==> src/rtl/redtin_capture_readout_if.sv <==
// Bus bundle between the capture readout block and its neighbours:
// capture FSM handshake, capture RAM read port and UART TX byte port.
// master: the readout block itself. slave: the surrounding logic / RAM / UART.
interface redtin_capture_readout_if #(
    parameter int unsigned DATA_WIDTH = 128,
    parameter int unsigned ADDR_WIDTH = 9
);
    logic                  start;
    logic [ADDR_WIDTH-1:0] wr_ptr;
    logic                  rd_en;
    logic [ADDR_WIDTH-1:0] rd_addr;
    logic [DATA_WIDTH-1:0] rd_data;
    logic [7:0]            tx_data;
    logic                  tx_en;
    logic                  tx_busy;
    logic                  busy;
    logic                  done;

    modport master (
        input  start, wr_ptr, rd_data, tx_busy,
        output rd_en, rd_addr, tx_data, tx_en, busy, done
    );

    modport slave (
        output start, wr_ptr, rd_data, tx_busy,
        input  rd_en, rd_addr, tx_data, tx_en, busy, done
    );
endinterface

==> src/rtl/redtin_capture_readout.sv <==
// RedTin capture buffer reader: walks the circular sample RAM from the oldest
// sample (wr_ptr) to the newest, and streams every sample MSB byte first to
// the UART transmitter using a tx_en / tx_busy handshake.
// Optional: define REDTIN_READOUT_HEADER_EN to prefix the stream with a
// header of sync byte 0xA5 followed by DEPTH as two bytes, MSB first.
module redtin_capture_readout #(
    parameter int unsigned DATA_WIDTH = 128,
    parameter int unsigned DEPTH      = 512,
    parameter int unsigned ADDR_WIDTH = 9
) (
    input logic                      clk,
    input logic                      rst_n,
    redtin_capture_readout_if.master bus
);
    localparam int unsigned NBYTES = DATA_WIDTH / 8;
    // Byte counter also indexes the 3 header bytes, so never narrower than 2 bits.
    localparam int unsigned BCW = (NBYTES > 3) ? $clog2(NBYTES) : 2;
    localparam logic [BCW-1:0]        LAST_BYTE   = BCW'(NBYTES - 1);
    localparam logic [ADDR_WIDTH-1:0] LAST_SAMPLE = ADDR_WIDTH'(DEPTH - 1);
`ifdef REDTIN_READOUT_HEADER_EN
    localparam logic [7:0]     SYNC_BYTE  = 8'hA5;
    localparam logic [15:0]    DEPTH_HDR  = 16'(DEPTH);
    localparam logic [BCW-1:0] LAST_HDR   = BCW'(2);
`endif

    typedef enum logic [2:0] {
        StIdle, StFetch, StWait, StLatch, StSend, StHold, StNext, StDone
    } state_e;

    state_e                state_q, state_d;
    logic [ADDR_WIDTH-1:0] base_q, base_d;
    logic [ADDR_WIDTH-1:0] scount_q, scount_d;
    logic [BCW-1:0]        bcount_q, bcount_d;
    logic [DATA_WIDTH-1:0] shreg_q, shreg_d;
    logic [7:0]            txd_q, txd_d;
    logic [7:0]            cur_byte;
    logic                  rd_en, tx_en;
`ifdef REDTIN_READOUT_HEADER_EN
    logic                  hdr_q, hdr_d;
`endif

    // Select the byte presented in SEND: header byte while in the header phase,
    // otherwise the top byte of the shift register.
    always_comb begin
        cur_byte = shreg_q[DATA_WIDTH-1 -: 8];
`ifdef REDTIN_READOUT_HEADER_EN
        if (hdr_q) begin
            unique case (bcount_q)
                BCW'(0): cur_byte = SYNC_BYTE;
                BCW'(1): cur_byte = DEPTH_HDR[15:8];
                default: cur_byte = DEPTH_HDR[7:0];
            endcase
        end
`endif
    end

    // Next-state logic and strobes for the readout FSM.
    always_comb begin
        state_d  = state_q;
        base_d   = base_q;
        scount_d = scount_q;
        bcount_d = bcount_q;
        shreg_d  = shreg_q;
        txd_d    = txd_q;
        rd_en    = 1'b0;
        tx_en    = 1'b0;
`ifdef REDTIN_READOUT_HEADER_EN
        hdr_d    = hdr_q;
`endif
        unique case (state_q)
            StIdle: begin
                if (bus.start) begin
                    base_d   = bus.wr_ptr;
                    scount_d = '0;
`ifdef REDTIN_READOUT_HEADER_EN
                    hdr_d    = 1'b1;
                    bcount_d = '0;
                    state_d  = StSend;
`else
                    state_d  = StFetch;
`endif
                end
            end
            StFetch: begin
                rd_en   = 1'b1;
                state_d = StWait;
            end
            StWait: state_d = StLatch;
            StLatch: begin
                shreg_d  = bus.rd_data;
                bcount_d = '0;
                state_d  = StSend;
            end
            StSend: begin
                if (!bus.tx_busy) begin
                    tx_en   = 1'b1;
                    txd_d   = cur_byte;
                    shreg_d = shreg_q << 8;
                    state_d = StHold;
                end
            end
            // Dead cycle: the TX raises tx_busy now, so it is not sampled here.
            StHold: begin
`ifdef REDTIN_READOUT_HEADER_EN
                if (hdr_q) begin
                    if (bcount_q == LAST_HDR) begin
                        hdr_d   = 1'b0;
                        state_d = StFetch;
                    end else begin
                        bcount_d = bcount_q + BCW'(1);
                        state_d  = StSend;
                    end
                end else
`endif
                if (bcount_q == LAST_BYTE) begin
                    state_d = StNext;
                end else begin
                    bcount_d = bcount_q + BCW'(1);
                    state_d  = StSend;
                end
            end
            StNext: begin
                if (scount_q == LAST_SAMPLE) begin
                    state_d = StDone;
                end else begin
                    scount_d = scount_q + ADDR_WIDTH'(1);
                    state_d  = StFetch;
                end
            end
            StDone: state_d = StIdle;
            default: state_d = StIdle;
        endcase
    end

    // State and datapath registers; reset aborts any readout in progress.
    always_ff @(posedge clk or negedge rst_n) begin
        if (!rst_n) begin
            state_q  <= StIdle;
            base_q   <= '0;
            scount_q <= '0;
            bcount_q <= '0;
            shreg_q  <= '0;
            txd_q    <= '0;
`ifdef REDTIN_READOUT_HEADER_EN
            hdr_q    <= 1'b0;
`endif
        end else begin
            state_q  <= state_d;
            base_q   <= base_d;
            scount_q <= scount_d;
            bcount_q <= bcount_d;
            shreg_q  <= shreg_d;
            txd_q    <= txd_d;
`ifdef REDTIN_READOUT_HEADER_EN
            hdr_q    <= hdr_d;
`endif
        end
    end

    // Outputs: address wraps by natural truncation; tx_data shows the new byte
    // with the strobe and holds it afterwards.
    always_comb begin
        bus.rd_en   = rd_en;
        bus.rd_addr = base_q + scount_q;
        bus.tx_en   = tx_en;
        bus.tx_data = tx_en ? cur_byte : txd_q;
        bus.busy    = (state_q != StIdle);
        bus.done    = (state_q == StDone);
    end
endmodule

==> src/flat_wrapper.sv <==
// flat-port wrapper written by rule: the top's interface ports become plain ports
module redtin_capture_readout_flat 
#(
    parameter int unsigned DATA_WIDTH = 128,
    parameter int unsigned DEPTH      = 512,
    parameter int unsigned ADDR_WIDTH = 9
)
  (clk, rst_n, bus_start, bus_wr_ptr, bus_rd_data, bus_tx_busy, bus_rd_en, bus_rd_addr, bus_tx_data, bus_tx_en, bus_busy, bus_done);
  redtin_capture_readout_if #(.DATA_WIDTH(DATA_WIDTH), .ADDR_WIDTH(ADDR_WIDTH)) bus_i ();
  input logic clk;
  input logic rst_n;
  input wire logic [$bits(bus_i.start)-1:0] bus_start;
  input wire logic [$bits(bus_i.wr_ptr)-1:0] bus_wr_ptr;
  input wire logic [$bits(bus_i.rd_data)-1:0] bus_rd_data;
  input wire logic [$bits(bus_i.tx_busy)-1:0] bus_tx_busy;
  output wire logic [$bits(bus_i.rd_en)-1:0] bus_rd_en;
  output wire logic [$bits(bus_i.rd_addr)-1:0] bus_rd_addr;
  output wire logic [$bits(bus_i.tx_data)-1:0] bus_tx_data;
  output wire logic [$bits(bus_i.tx_en)-1:0] bus_tx_en;
  output wire logic [$bits(bus_i.busy)-1:0] bus_busy;
  output wire logic [$bits(bus_i.done)-1:0] bus_done;
  assign bus_i.start = bus_start;
  assign bus_i.wr_ptr = bus_wr_ptr;
  assign bus_i.rd_data = bus_rd_data;
  assign bus_i.tx_busy = bus_tx_busy;
  assign bus_rd_en = bus_i.rd_en;
  assign bus_rd_addr = bus_i.rd_addr;
  assign bus_tx_data = bus_i.tx_data;
  assign bus_tx_en = bus_i.tx_en;
  assign bus_busy = bus_i.busy;
  assign bus_done = bus_i.done;
  redtin_capture_readout #(.DATA_WIDTH(DATA_WIDTH), .DEPTH(DEPTH), .ADDR_WIDTH(ADDR_WIDTH)) u_core (.clk(clk), .rst_n(rst_n), .bus(bus_i));
endmodule
==> config.mk <==
export PLATFORM = asap7
export DESIGN_NAME = redtin_capture_readout_flat
export DESIGN_NICKNAME = d
export VERILOG_FILES = /design/src/rtl/redtin_capture_readout_if.sv /design/src/rtl/redtin_capture_readout.sv /design/src/flat_wrapper.sv
export SDC_FILE = /design/constraint.sdc
export NUM_CORES = 1
export LEC_CHECK = 0
export BUFFER_PORTS_ARGS = -buffer_cell BUFx2_ASAP7_75t_R
export CELL_PAD_IN_SITES_DETAIL_PLACEMENT = 0
export CELL_PAD_IN_SITES_GLOBAL_PLACEMENT = 1
export CORE_ASPECT_RATIO = 1.5
export CORE_MARGIN = 1
export CORE_UTILIZATION = 47
export CORNER = TC
export CTS_CLUSTER_DIAMETER = 5
export CTS_CLUSTER_SIZE = 28
export DETAILED_ROUTE_END_ITERATION = 16
export PLACE_DENSITY_LB_ADDON = 0.1
export SETUP_SLACK_MARGIN = 20.0
export SYNTH_ARGS = -nofsm -noshare
export SYNTH_HDL_FRONTEND = slang
export SYNTH_SLANG_ARGS = --single-unit
==> constraint.sdc <==
# times in ps, capacitances in fF
create_clock -name clk -period 410 [get_ports clk]
set_input_delay 41 -clock clk [delete_from_list [all_inputs] [get_ports clk]]
set_output_delay 41 -clock clk [all_outputs]
set_load 10 [all_outputs]
# Word-level counts from Yosys, hierarchy flattened

Cells that the tools add are included.

Bitwise operators: 1
Eq/ne operators: 13
$add $sub $neg: 3
Reduce and logical (&&, ||, !) cells: 11
Muxes and demuxes: 16

Operator list:

| cell                                          | number |
|---|---|
| one-hot mux 128 bit (2 select lines)          | 1 |
| 2-to-1 mux 128 bit                            | 1 |
| one-hot mux 3 bit (8 select lines)            | 1 |
| 2-to-1 mux 9 bit                              | 2 |
| one-hot mux 9 bit (2 select lines)            | 1 |
| == test 3 bit, second input constant          | 4 |
| AND reduction 2 bit                           | 5 |
| adder 9 x 1 -> 9 bit, second input constant   | 1 |
| adder 9 bit                                   | 1 |
| == test 9 bit, second input constant          | 1 |
| 2-to-1 mux 3 bit                              | 3 |
| 2-to-1 mux 8 bit                              | 1 |
| inequality test 2 bit, second input constant  | 4 |
| one-hot mux 4 bit (2 select lines)            | 1 |
| == test 3 x 2 -> 1 bit, second input constant | 2 |
| nonzero test 2 bit                            | 3 |
| adder 4 x 1 -> 4 bit, second input constant   | 1 |
| == test 4 bit, second input constant          | 1 |
| 2-to-1 mux 4 bit                              | 1 |
| == test 3 x 1 -> 1 bit, second input constant | 1 |
| logical NOT 3 bit                             | 1 |
| 2-to-1 mux 1 bit                              | 3 |
| AND reduction 3 bit                           | 1 |
| nonzero test 3 bit                            | 1 |
| other kinds (2)                               | 2 |

Bits of input ports: 141
Flip-flop bits (word level): 161
Logic and storage cells: 50

# Logic depth before layout (Yosys ltp)

Gate-level depths: netlist (run 1).

Word-level depth: 3
Gate-level depth with buffers: 9

# Worst setup path after synthesis (run 1)

OpenSTA, ideal clock, no wires.

Path kind: flip-flop to output port
Start: register u_core.scount_q[0]
End: output bus_rd_addr[1]
Data arrival time: 321.4 ps
Path slack: 47.6 ps
Stages on the path, launching flop included: 4
Buffers on the path: 1
Cells stage by stage: DFFASRHQNx1 > BUFx2 > OR2x2 > FAx1

Word-level cells in the longest chain between the ends: 1

Ends and longest elaborated chain:

| element                | RTL line                      | text |
|---|---|---|
| start, declared        | redtin_capture_readout.sv:32  | `logic [ADDR_WIDTH-1:0] scount_q, scount_d;` |
| start signal, assigned | redtin_capture_readout.sv:150 | `scount_q <= scount_d;` |
| adder 9 bit            | redtin_capture_readout.sv:164 | `bus.rd_addr = base_q + scount_q;` |
| end, declared          | flat_wrapper.sv:17            | `output wire logic [$bits(bus_i.rd_addr)-1:0] bus_rd_addr;` |

Every way passes these cells.

# Final worst setup path (run 1)

Start: register u_core.scount_q[1]
End: output bus_rd_addr[7]

The elaborated chain is that of the path after synthesis.

==> summary by stage, run 1 <==
Run status
The flow ran to the end, but the final reports show violations. The checks that failed: setup timing.

Routing
Using the TritonRoute via totals, the vias-per-cell ratio works out to 6.59. The residual antenna-violating net count after detailed routing is 0. Dividing the detail-routed wire length by the instance count gives 1.91 um.

The number of optimization iterations in the first detailed-route pass is 4. The number of vias after detailed routing is 9312. After detailed routing, the number of remaining DRC violations is 0. The initial DRC count is 280. After detailed routing, the total wire length is 2.71 mm.

Worst setup path
STA classifies the critical path startpoint as a register. The critical path arrival is 370 ps. STA classifies the critical path endpoint as a primary output. The most critical setup path has its startpoint at u_core.scount_q[1]. The setup check on the worst reg-to-reg path leaves a slack of 70 ps. The endpoint identified for the worst register-to-register timing path is u_core.shreg_q[54]. Along the worst path, the maximum fanout reaches 3. The worst register-to-register path has a depth of 7. For the worst setup path, the data required time is 369 ps. The critical path in this run is classified as register to primary output.

The origin of the critical flop-to-flop path is u_core.state_q[2].

Global route
The total overflow left after global routing is 0. Entering global routing, the biggest net connects 76 pins. The via count of the first global-routing pass is 8818. The first global-routing pass estimated 4.31 mm of wire. Across every metal layer, demand over resource in global routing totals 0.0995.

Final layout
The filler cells instantiated in the layout total 1404. The growth of design area from synthesis to finish is 30.6%. The repair_antennas step left the layout with diodes totalling 0. The multi-input combinational cells in the finished layout cover a total of 57.2 sq um. In the layout the commonest cells are 309 x BUFx2_ASAP7_75t_R, 161 x DFFASRHQNx1_ASAP7_75t_R, 161 x TIEHIx1_ASAP7_75t_R, 131 x AOI21x1_ASAP7_75t_R, 129 x OA211x2_ASAP7_75t_R. The proportion of layout cells with a drive suffix above 1 is 0.461.

The most common cell after layout, fill and taps aside is BUFx2_ASAP7_75t_R. Summing all flip-flop and latch instances after layout gives 61.0 sq um. In the final design database the tool counted 1397 nets. Once layout is done, the placed cells without fillers occupy 164 sq um.

Synth
The count of distinct cell types in the synthesized netlist is 35. The mean instance size in the synthesized netlist is 0.159 sq um. The register area share after synthesis is 0.487. Counting flops and latches in the post-synthesis netlist gives 161. Counting every instance in the synthesized netlist gives 790. The cell area after synthesis is 125 sq um. Summed over all instances, the cell type with the most area after synthesis is DFFASRHQNx1_ASAP7_75t_R. The share of the synthesized area in the top cell type is 0.487.

The total number of yosys warnings is 1. The share of synthesized flip-flops with an asynchronous set or reset is 1.00. The dominant register cell in the synthesized netlist is DFFASRHQNx1_ASAP7_75t_R. By area the synthesized netlist is led by DFFASRHQNx1_ASAP7_75t_R 49%, AOI21x1_ASAP7_75t_R 12%, OA211x2_ASAP7_75t_R 12%.

Clocking
The clock passes through at most 2 buffers. The number of clock sinks seen by CTS is 161. TritonCTS built the clock tree. The clock edge transition at the registers on the reported setup and hold paths is 17 ps. The TritonCTS buffer count is 17. The tree is rooted in a BUFx4_ASAP7_75t_R. The clock latency of the later-clocked register in the worst-skew pair is 87 ps. The deepest level of the CTS H-tree is 4.

Placement
The placer's final routability congestion estimate is 0.552. The count of buffers from port buffering is 161. The total half-perimeter wirelength after legalization and detailed placement is 1.81 mm.

In this run the cell area measured after placement is 145 sq um.

STA
Setup violations remaining at the end of the flow were counted as 2. The max-slew headroom at the worst pin is 0.410. The measured slew at the worst slew-check pin is 189 ps. The final critical-path setup slack is -0.955 ps.

For this run, the top clock speed supported by timing is 2430 MHz. The sum of negative setup slack is -1.16 ps. The minimum period implied by the final worst setup slack is 411 ps.

Setup repair after global routing could not meet its margin everywhere. The number of max-slew violations in the final report is 0. Between clock sinks in the finished design, the worst skew comes to 6.61 ps. Of the available clock period, the critical path in the final layout requires 1.00.

The number of hold violations in the final report is 0.

Flow run
Across the run, the number of max-cap violations was 0.

Die
162 I/O pins were placed. The effective utilization at floorplan is 0.479. The die is 22 um tall. The area of the core is 262 sq um.

The overall die width is 15.3 um. The floorplan row count is 73. The area of the die is 337 sq um.

Hold path
The worst hold path depth is 4. In this run the most critical hold path is launched from bus_wr_ptr[2]. The class of the worst hold path is primary input to register. The terminating pin of the worst hold path is u_core.base_q[2].

Power and ir drop
Of the total power, the share spent switching nets is 0.400. The cell area power density is 15300 nW/um^2. The reported net switching power is 1.00 mW. The portion of total power attributed to sequential cells is 0.384. The analysis attributes to cell leakage a power of 120 nW.

The fraction of power consumed by combinational cells is 0.454. The worst-case IR drop observed on VDD is 0.00456 V. The internal power component is 1.50 mW. The share of total power dissipated in the clock network is 0.162.
layer usage:
layer	vias to the layer above	part of all wire	global-route usage	wire (um)
M2	5211	0.37	0.224	991
M5	0	0.030	0.0260	81
M7	-	0	0	0
M4	89	0.083	0.0330	225
M1	3561	-	-	-
M6	0	0	0	0
M3	451	0.52	0.205	1410
stage by stage:
step / cells / hold WS, ps / power, mW / setup slack [ps] / util
5_1_grt: 1414 / 1.00 / 2.60 / -16.7 / 0.625
3_5_place_dp: 1207 / 56.2 / 2.05 / 54.1 / 0.553
3_3_place_gp: 1207 / 55.7 / 2.04 / 56.6 / 0.553
4_1_cts: 1407 / 0.0994 / 2.51 / -4.88 / 0.623
6_report: 1414 / 6.53 / 2.51 / -0.955 / 0.625
2_1_floorplan: 950 / 19.8 / 1.91 / 47.6 / -
worst max path at each step:
stage,to,slack (ps),depth (start not counted)
floorplan,bus_rd_addr[1],48,3
CTS,bus_rd_addr[8],-5,6
detailed placement,bus_rd_addr[8],54,7
finish,bus_rd_addr[7],-1,7
global placement,bus_rd_addr[8],57,7
global route,bus_rd_addr[8],-17,6
logic make-up (layout without fill, tap and decap cells):
logic type      Yosys count  after routing  share of synthesized area
simple gates            182            182                      0.129
fa+ha+maj                 5              5                    0.00582
buf+inv                  97            415                     0.0571
xor+xnor                 15             15                     0.0193
flops                   161            161                      0.487
other cells               1            161                   0.000349
compound gates          329            329                      0.301
what timing repair did:
action	4_1_cts	5_1_grt
endpoints found under the hold margin	196	4
gates resized for setup	18	2
setup buffers	16	3
hold buffers	151	4
pin swaps	9	2
endpoints found under the setup margin	13	13
gates cloned	1	0
cell type report:
type / instances / area share
Tie cell: 161 / 0.0430
Sequential cell: 161 / 0.373
Clock inverter: 10 / 0.00686
Inverter: 24 / 0.00659
Timing Repair Buffer: 359 / 0.170
Tap cell: 146 / 0.0260
Clock buffer: 22 / 0.0255
Multi-Input combinational cell: 531 / 0.349
cells in the mapped netlist (all sizes together) (2+ instances only):
cell / instances
AND2: 6
AND3: 10
AND4: 2
AO21: 18
AO221: 3
AOI21: 131
BUF: 73
DFFASRHQN: 161
INV: 24
MAJ: 4
NAND2: 128
NOR2: 9
OA21: 23
OA211: 129
OA22: 2
OAI21: 18
OAI22: 2
OR2: 11
OR3: 9
OR4: 5
XNOR2: 9
XOR2: 6
worst max-delay path, stage by stage (launching register included):
cell,delay (ps)
DFFASRHQNx1_ASAP7_75t_R,74
BUFx3_ASAP7_75t_R,30
AND2x4_ASAP7_75t_R,19
OA211x2_ASAP7_75t_R,32
OR5x1_ASAP7_75t_R,41
OA211x2_ASAP7_75t_R,39
XNOR2x1_ASAP7_75t_R,23
BUFx6f_ASAP7_75t_R,24
power groups by stage:
stage          combinational, mW  sequential [mW]  clock (mW)
2_1_floorplan              0.968            0.940           0
3_5_place_dp                1.07            0.978           0
6_report                    1.14            0.961       0.407
5_1_grt                     1.20            0.975       0.425
4_1_cts                     1.14            0.963       0.411
3_3_place_gp                1.06            0.977           0
flip-flops by register name, summed over array words and instances, names as in the netlist:
register	flops
u_core.txd_q	8
u_core.shreg_q	128
u_core.scount_q	9
u_core.base_q	9
u_core.bcount_q	4
u_core.state_q	3
Power figures use the tool's default switching activity.
==> run 2: changes to the inputs <==
--- a/config.mk
+++ b/config.mk
@@ -15,7 +15,7 @@
 export CTS_CLUSTER_DIAMETER = 5
 export CTS_CLUSTER_SIZE = 28
 export DETAILED_ROUTE_END_ITERATION = 16
-export PLACE_DENSITY_LB_ADDON = 0.1
+export PLACE_DENSITY = 0.95
 export SETUP_SLACK_MARGIN = 20.0
 export SYNTH_ARGS = -nofsm -noshare
 export SYNTH_HDL_FRONTEND = slang
==> run 2 against run 1 <==
- critical path depth unchanged
- clock skew down 1.2 ps
- wire length down 1.2%
- combinational power about the same
- maximum frequency about the same
- largest power group unchanged
- the flow still finishes with violations (setup timing)
- die area unchanged
- highest routed layer unchanged
- count of clock-buffer cells in the layout up 4
- register-to-register slack worse by 52 ps
- non-clock buffer count down 5
- via count up 2.3%
- global-route usage about the same
- sequential share of layout area down 0.10 points
==> summary by stage, run 2 (synthesis results as in run 1) <==
Final layout
The register with the highest flop count is u_core.shreg_q. Across the whole layout, storage elements account for 61.0 sq um. The most common cell after layout, fill and taps aside is BUFx2_ASAP7_75t_R. The layout has 1315 filler cells. Once layout is complete, the cells apart from fillers number 1409.

The growth of design area from synthesis to finish is 31.0%. The repair_antennas step left the layout with diodes totalling 0. In the layout the commonest cells are 302 x BUFx2_ASAP7_75t_R, 161 x DFFASRHQNx1_ASAP7_75t_R, 161 x TIEHIx1_ASAP7_75t_R, 131 x AOI21x1_ASAP7_75t_R, 129 x OA211x2_ASAP7_75t_R. The multi-input combinational cells in the finished layout cover a total of 57.1 sq um. The register with the most flip-flops in the layout has 128 of them.

The largest registers in the layout are u_core.shreg_q: 128 flops, u_core.base_q: 9 flops, u_core.scount_q: 9 flops. The core utilization of the finished layout is 0.627. In the final design database the tool counted 1392 nets.

Of the cells placed in the final design, the portion with a size suffix greater than 1 is 0.459.

Power and ir drop
The internal power component is 1.54 mW. The maximum VDD drop is 0.00414 V. The fraction of power consumed by combinational cells is 0.462.

Of the total power, the clock network draws 0.158. The cell area power density is 15400 nW/um^2. The share of total power consumed by net switching is 0.393.

The overall power after layout is 2.53 mW. The share of total power dissipated in sequential elements is 0.380. In this run the power spent charging and discharging nets is 993 uW. The analysis attributes to cell leakage a power of 122 nW.

Run status
The run finished, with violations left. The checks that failed: setup timing.

Worst setup path
Data arrives at the worst endpoint at 370 ps. The startpoint identified for the worst register-to-register timing path is u_core.state_q[0]. The most critical setup path has its startpoint at u_core.scount_q[0].

At the worst endpoint, the required time is 369 ps. The type of the worst setup path is register to primary output. The largest individual stage delay along the critical path comes from the cell DFFASRHQNx1_ASAP7_75t_R.

The number of buffers and inverters on the critical path is 1. In this run the worst setup path terminates at bus_rd_addr[8]. STA classifies the critical path startpoint as a register. The worst-path maximum fanout is 3.

The path length in cells of the critical path is 7. The setup check on the worst reg-to-reg path leaves a slack of 18 ps. On the critical path the largest part of the delay comes from compound AO/OA/AOI/OAI gates. STA classifies the critical path endpoint as a primary output. The worst register-to-register path has a depth of 6. Traced cell by cell, the critical path runs through OR2x2 -> FAx1 -> MAJx2 -> AO221x1 -> OA211x2 -> OR4x1 -> BUFx6f. The worst register-to-register path ends at u_core.shreg_q[59]. The delay of the slowest cell on the worst path is 60 ps.

STA
The minimum period implied by the final worst setup slack is 411 ps. Measured against its own limit, the worst slew margin works out to 0.352. The number of max-slew violations in the final report is 0. The final critical-path setup slack is -1.03 ps.

The final worst clock skew is 5.44 ps. The measured slew at the worst slew-check pin is 208 ps. Setup repair after global routing could not meet its margin everywhere. The final period utilization is 1.00. The upper clock frequency limit is 2430 MHz.

Setup violations remaining at the end of the flow were counted as 1. The smallest hold slack is 2.87 ps. The number of hold violations in the final report is 0.

Clocking
The TritonCTS buffer count is 17. The tree is rooted in a BUFx4_ASAP7_75t_R. The maximum root-to-sink buffer count is 2. The number of clock sinks seen by CTS is 161. Clock-pin slew was measured on the worst setup and hold paths at 15 ps. The H-tree was split into 4 levels. The clock latency of the later-clocked register in the worst-skew pair is 86 ps. The TritonCTS clock tree is done.

Global route
The global-route usage over all layers is 0.0992. The first global-routing pass estimated 4.33 mm of wire. The via count of the first global-routing pass came to 9020. After global routing the overflow that remains totals 0. Entering global routing, the biggest net connects 147 pins.

Placement
The count of buffers from port buffering is 161. The total half-perimeter wirelength after legalization and detailed placement is 1.82 mm. The number of cells after detailed placement is 1205. At the end of routability-driven placement, the weighted congestion stood at 0.555. The placement-stage worst setup slack is 39.3 ps.

Routing
The initial DRC count is 252. Detailed routing inserted a total of 9526 vias. In the routed design, unresolved DRC markers number 0. The total routed wire length on the M2 layer is 892 um. The M3 layer wire length in the routed design is 1.44 mm. The routed wire length on M4 is 235 um. Wires add up to 2.67 mm. The residual antenna-violating net count after detailed routing is 0. The number of optimization iterations in the first detailed-route pass is 4.

Dividing the detail-routed wire length by the instance count gives 1.90 um. The vias per cell is 6.76.

Die
The effective utilization at floorplan is 0.479. The die span in y is 22 um. The number of top-level design ports is 162. Row generation in the floorplan step produced 73 rows. The die covers 337 sq um.

The overall die width is 15.3 um. In this run the standard cell core region covers 262 sq um.

Flow run
The max-cap violation count is 0.

Hold path
The path class of the tightest hold or removal check is primary input to register. The worst hold path depth is 4.
==> run 2: cell types whose count changed in the layout (fill, tap and decap cells not counted), sizes merged <==
| cell | delta |
|---|---|
| BUF | -1 |
| CKINVDC | -1 |
| INV | -3 |
==> run 2: worst min-delay path by stage <==
stage / startpoint / to / slack, ps
2_1_floorplan: rst_n / u_core.base_q[0] / 20
3_3_place_gp: u_core.shreg_q[80] / u_core.shreg_q[80] / 56
3_5_place_dp: u_core.shreg_q[80] / u_core.shreg_q[80] / 56
4_1_cts: bus_rd_data[13] / u_core.shreg_q[13] / 0.04
5_1_grt: bus_rd_data[127] / u_core.shreg_q[127] / 0.4
6_report: bus_rd_data[127] / u_core.shreg_q[127] / 3
==> run 2: timing repair <==
item / 4_1_cts / 5_1_grt
hold buffers: 145 / 5
gates cloned: 1 / 0
setup endpoints to repair: 14 / 30
setup buffers: 15 / 5
endpoints found under the hold margin: 196 / 6
pin swaps: 9 / 9
gates resized for setup: 18 / 13
==> run 2: through the flow <==
step | area [sq um] | setup TNS, ps
after floorplan | 132 | 0
after global placement | 145 | 0
after detailed placement | 145 | 0
after CTS | 163 | -4.27
after global routing | 164 | -18.4
final | 164 | -1.03
==> run 2: cell type report <==
cell class | count | area share
multi-input combinational | 531 | 0.348
tap | 146 | 0.0259
tie | 161 | 0.0429
clock inverter | 6 | 0.00346
timing repair buffer | 354 | 0.174
sequential | 161 | 0.372
inverter | 24 | 0.00657
clock buffer | 26 | 0.0272
==> run 2: power groups by stage <==
stage | clock network [mW] | registers (mW) | logic [mW]
after floorplan | 0 | 0.940 | 0.968
after global placement | 0 | 0.979 | 1.06
after detailed placement | 0 | 0.984 | 1.07
after CTS | 0.403 | 0.965 | 1.14
after global routing | 0.417 | 0.976 | 1.22
final | 0.399 | 0.963 | 1.17
==> run 2: per-layer routing <==
layer  GRT usage  part of all wire  up-vias
M6             0                 0        0
M7             0                 0        -
M1             -                 -     3551
M2         0.217              0.33     5307
M4        0.0273             0.088       96
M5        0.0295             0.039        0
M3         0.211              0.54      572
==> run 2: worst min-delay path: cells and delay by family <==
kind            cells  cell delay (ps)
compound gates      2               31
buf+inv             1               17
simple gates        1               11
==> run 3: changes to the inputs <==
--- a/config.mk
+++ b/config.mk
@@ -10,12 +10,12 @@
 export CELL_PAD_IN_SITES_GLOBAL_PLACEMENT = 1
 export CORE_ASPECT_RATIO = 1.5
 export CORE_MARGIN = 1
-export CORE_UTILIZATION = 47
+export CORE_UTILIZATION = 30
 export CORNER = TC
 export CTS_CLUSTER_DIAMETER = 5
 export CTS_CLUSTER_SIZE = 28
 export DETAILED_ROUTE_END_ITERATION = 16
-export PLACE_DENSITY = 0.95
+export PLACE_DENSITY = 0.7
 export SETUP_SLACK_MARGIN = 20.0
 export SYNTH_ARGS = -nofsm -noshare
 export SYNTH_HDL_FRONTEND = slang
==> run 3 against run 2 <==
- the flow now finishes without violations
- final area fell by 1.7%
- die area rose by 50%
- via count fell by 5.1%
- wire length rose by 5.5%
- combinational power fell by 3%
- count of clock-buffer cells in the layout fell by 5
- clock power rose by 38%
- total power rose by 4.5%
- sequential power barely moved
- register-to-register slack improved by 37 ps
- hold slack improved by 0.19 ps
==> summary by stage, run 3 (synthesis results as in run 1) <==
Run status
The flow ran to the end, and the final reports show no timing, DRC or antenna violations.

Die
The die span in y is 27.0 um. The initial utilization of the core area, before any placement, comes to 0.303. The number of top-level design ports is 162.

The floorplan row count is 92. The floorplan step defined a die boundary enclosing 505 sq um. The overall die width is 18.7 um. The area of the core is 413 sq um.

Placement
Routability-driven placement finished with a final weighted congestion of 0.531. The count of buffers from port buffering is 161. Before CTS, the worst setup slack after placement is 48.9 ps. After legalization and detailed placement, the total HPWL measured 1.94 mm.

Routing
Wire segments on M4 add up to 231 um in the final route. The number of optimization iterations in the first detailed-route pass is 4. After detailed routing, the number of vias per cell comes to 6.65.

The number of vias after detailed routing is 9037. The total routed wire length on the M2 layer is 1.10 mm. The detail route stage leaves a number of antenna-violating nets equal to 0. After detailed routing, the total wire length is 2.82 mm. The top metal layer carrying routed signals is M5. For this run, design rule violations remaining after detail routing come to 0. In this run, the number of DRC markers left after iteration 0 of detailed routing was 239. The wire length per cell after detailed routing is 2.08 um. After detailed routing, the M3 layer carries 1.38 mm of wire.

Clocking
In this run the deepest clock path goes through 2 buffers. The clock edge transition at the registers on the reported setup and hold paths is 13 ps. The TritonCTS clock tree is done. The number of clock sinks seen by CTS is 161. The TritonCTS buffer count is 17. In this run the clock root is driven by a BUFx8_ASAP7_75t_R. The H-tree generated during clock tree synthesis spans 4 levels. The clock latency of the later-clocked register in the worst-skew pair is 81 ps.

Final layout
Compared with the post-synthesis result, the final layout area differs by 28.8%. Leaving out fill and tap cells, the most frequent cell in the layout is BUFx2_ASAP7_75t_R. The register with the most flip-flops in the layout has 128 of them.

The largest registers in the layout are u_core.shreg_q: 128 flops, u_core.base_q: 9 flops, u_core.scount_q: 9 flops. The number of antenna diodes is 0. The proportion of layout cells with a drive suffix above 1 is 0.419. In the layout the commonest cells are 208 x BUFx2_ASAP7_75t_R, 161 x DFFASRHQNx1_ASAP7_75t_R, 161 x TIEHIx1_ASAP7_75t_R, 131 x AOI21x1_ASAP7_75t_R, 129 x OA211x2_ASAP7_75t_R.

Fill cells in the final layout number 2053. The net count of the finished layout is 1305. The register with the most flip-flops in the final layout is u_core.shreg_q.

Worst setup path
The worst setup path is captured at a primary output. The required time reported for the critical path endpoint is 369 ps. In this run the worst setup path begins at u_core.scount_q[0]. The origin of the critical flop-to-flop path is u_core.state_q[2].

For the worst setup path, the data arrival time is 361 ps. Of all nets on the critical path, the largest fanout is 2. The launching element type of the critical path is a register. The setup path with the least slack is of type register to primary output.

STA
The measured slew at the worst slew-check pin is 223 ps. The number of max-slew violations in the final report is 0. The number of hold violations in the final report is 0. The smallest hold slack is 3.06 ps. The minimum period implied by the final worst setup slack is 402 ps. Setup violations remaining at the end of the flow were counted as 0.

The upper clock frequency limit is 2490 MHz. In the finished design, the share of the clock period the worst path needs comes to 0.981. Setup repair after global routing could not meet its margin everywhere. The final worst clock skew is 6.86 ps. The max-slew headroom at the worst pin is 0.304. Across all setup checks in the final design, the least slack found is 7.67 ps.

Power and ir drop
The reported net switching power is 1.03 mW. The leakage power total is 119 nW. The portion of total power attributed to sequential cells is 0.366. The share of total power dissipated in the clock network is 0.208. The internal portion of the total power is 1.61 mW.

The cell area power density is 16400 nW/um^2. The worst-case IR drop observed on VDD is 0.00789 V. Of the total power, combinational logic draws 0.427. Of the total power, the share spent switching nets is 0.391.

Global route
In the global route stage, overall resource usage came out at 0.0690. The total overflow left after global routing is 0. The first global-routing pass estimated 4.42 mm of wire.

Entering global routing, the biggest net connects 158 pins. The via count of the first global-routing pass is 8327.

Hold path
The class of the worst hold path is primary input to register. The startpoint of the tightest hold check path is bus_rd_data[80].

Flow run
The max-cap violation count is 0.
[run 3: cell count changes in the layout (fill, tap and decap cells not counted), sizes merged]
cell | before | now
CKINVDC | 0 | 4
BUF | 380 | 288
[run 3: worst max-delay path, stage by stage, from the launching register on]
cell and delay, ps:
DFFASRHQNx1_ASAP7_75t_R 59, OR2x2_ASAP7_75t_R 27, FAx1_ASAP7_75t_R 23, MAJx2_ASAP7_75t_R 36
AO221x1_ASAP7_75t_R 34, OA211x2_ASAP7_75t_R 37, OR4x1_ASAP7_75t_R 40, BUFx6f_ASAP7_75t_R 26
[run 3: power groups by stage]
stage	logic (mW)	clock network, mW	registers [mW]
final	1.13	0.549	0.966
after global routing	1.19	0.574	0.983
after CTS	1.12	0.558	0.970
after detailed placement	1.07	0	0.987
after global placement	1.06	0	0.985
after floorplan	0.968	0	0.940
[run 3: area by class of cell]
| class | count | area, sq um | area share |
|---|---|---|---|
| tie | 161 | 7.04 | 0.0436 |
| inverter | 24 | 1.08 | 0.00668 |
| sequential | 161 | 61.0 | 0.378 |
| clock buffer | 21 | 6.07 | 0.0376 |
| timing repair buffer | 267 | 21.7 | 0.135 |
| clock inverter | 10 | 1.95 | 0.0121 |
| tap | 184 | 5.37 | 0.0332 |
| multi-input combinational | 531 | 57.1 | 0.354 |
[run 3: path summary, 6_finish.rpt]
check | cells past startpoint | slack, ps | to
setup / recovery | 7 | 8 | bus_rd_addr[8]
hold / removal | 4 | 3 | u_core.shreg_q[80]
setup reg to reg | 7 | 55 | u_core.shreg_q[52]
hold reg to reg | 1 | 56 | u_core.shreg_q[40]
max in group asynchronous | 6 | 249 | u_core.shreg_q[101]
min in group asynchronous | 5 | 17 | u_core.shreg_q[15]
[run 3: metal layers]
| layer | vias up | track usage |
|---|---|---|
| M1 | 3376 | - |
| M2 | 5157 | 0.158 |
| M3 | 414 | 0.133 |
| M4 | 90 | 0.0245 |
| M5 | 0 | 0.0237 |
| M6 | 0 | 0 |
| M7 | - | 0 |
[run 3: stage by stage]
stage	std cells	total power, mW	utilization	TNS (ps)	cell area (sq um)
2_1_floorplan	950	1.91	-	0	132
3_3_place_gp	1243	2.04	0.353	0	146
3_5_place_dp	1243	2.05	0.353	0	146
4_1_cts	1343	2.65	0.386	-3.93	159
5_1_grt	1359	2.74	0.391	-5.89	161
6_report	1359	2.64	0.391	0	161
[run 3: what timing repair did]
action	in CTS	in global routing
setup buffers	12	12
endpoints found under the setup margin	14	12
gates cloned	1	0
hold endpoints to repair	50	3
gates resized for setup	15	8
pin swaps	11	3
hold buffers	56	3
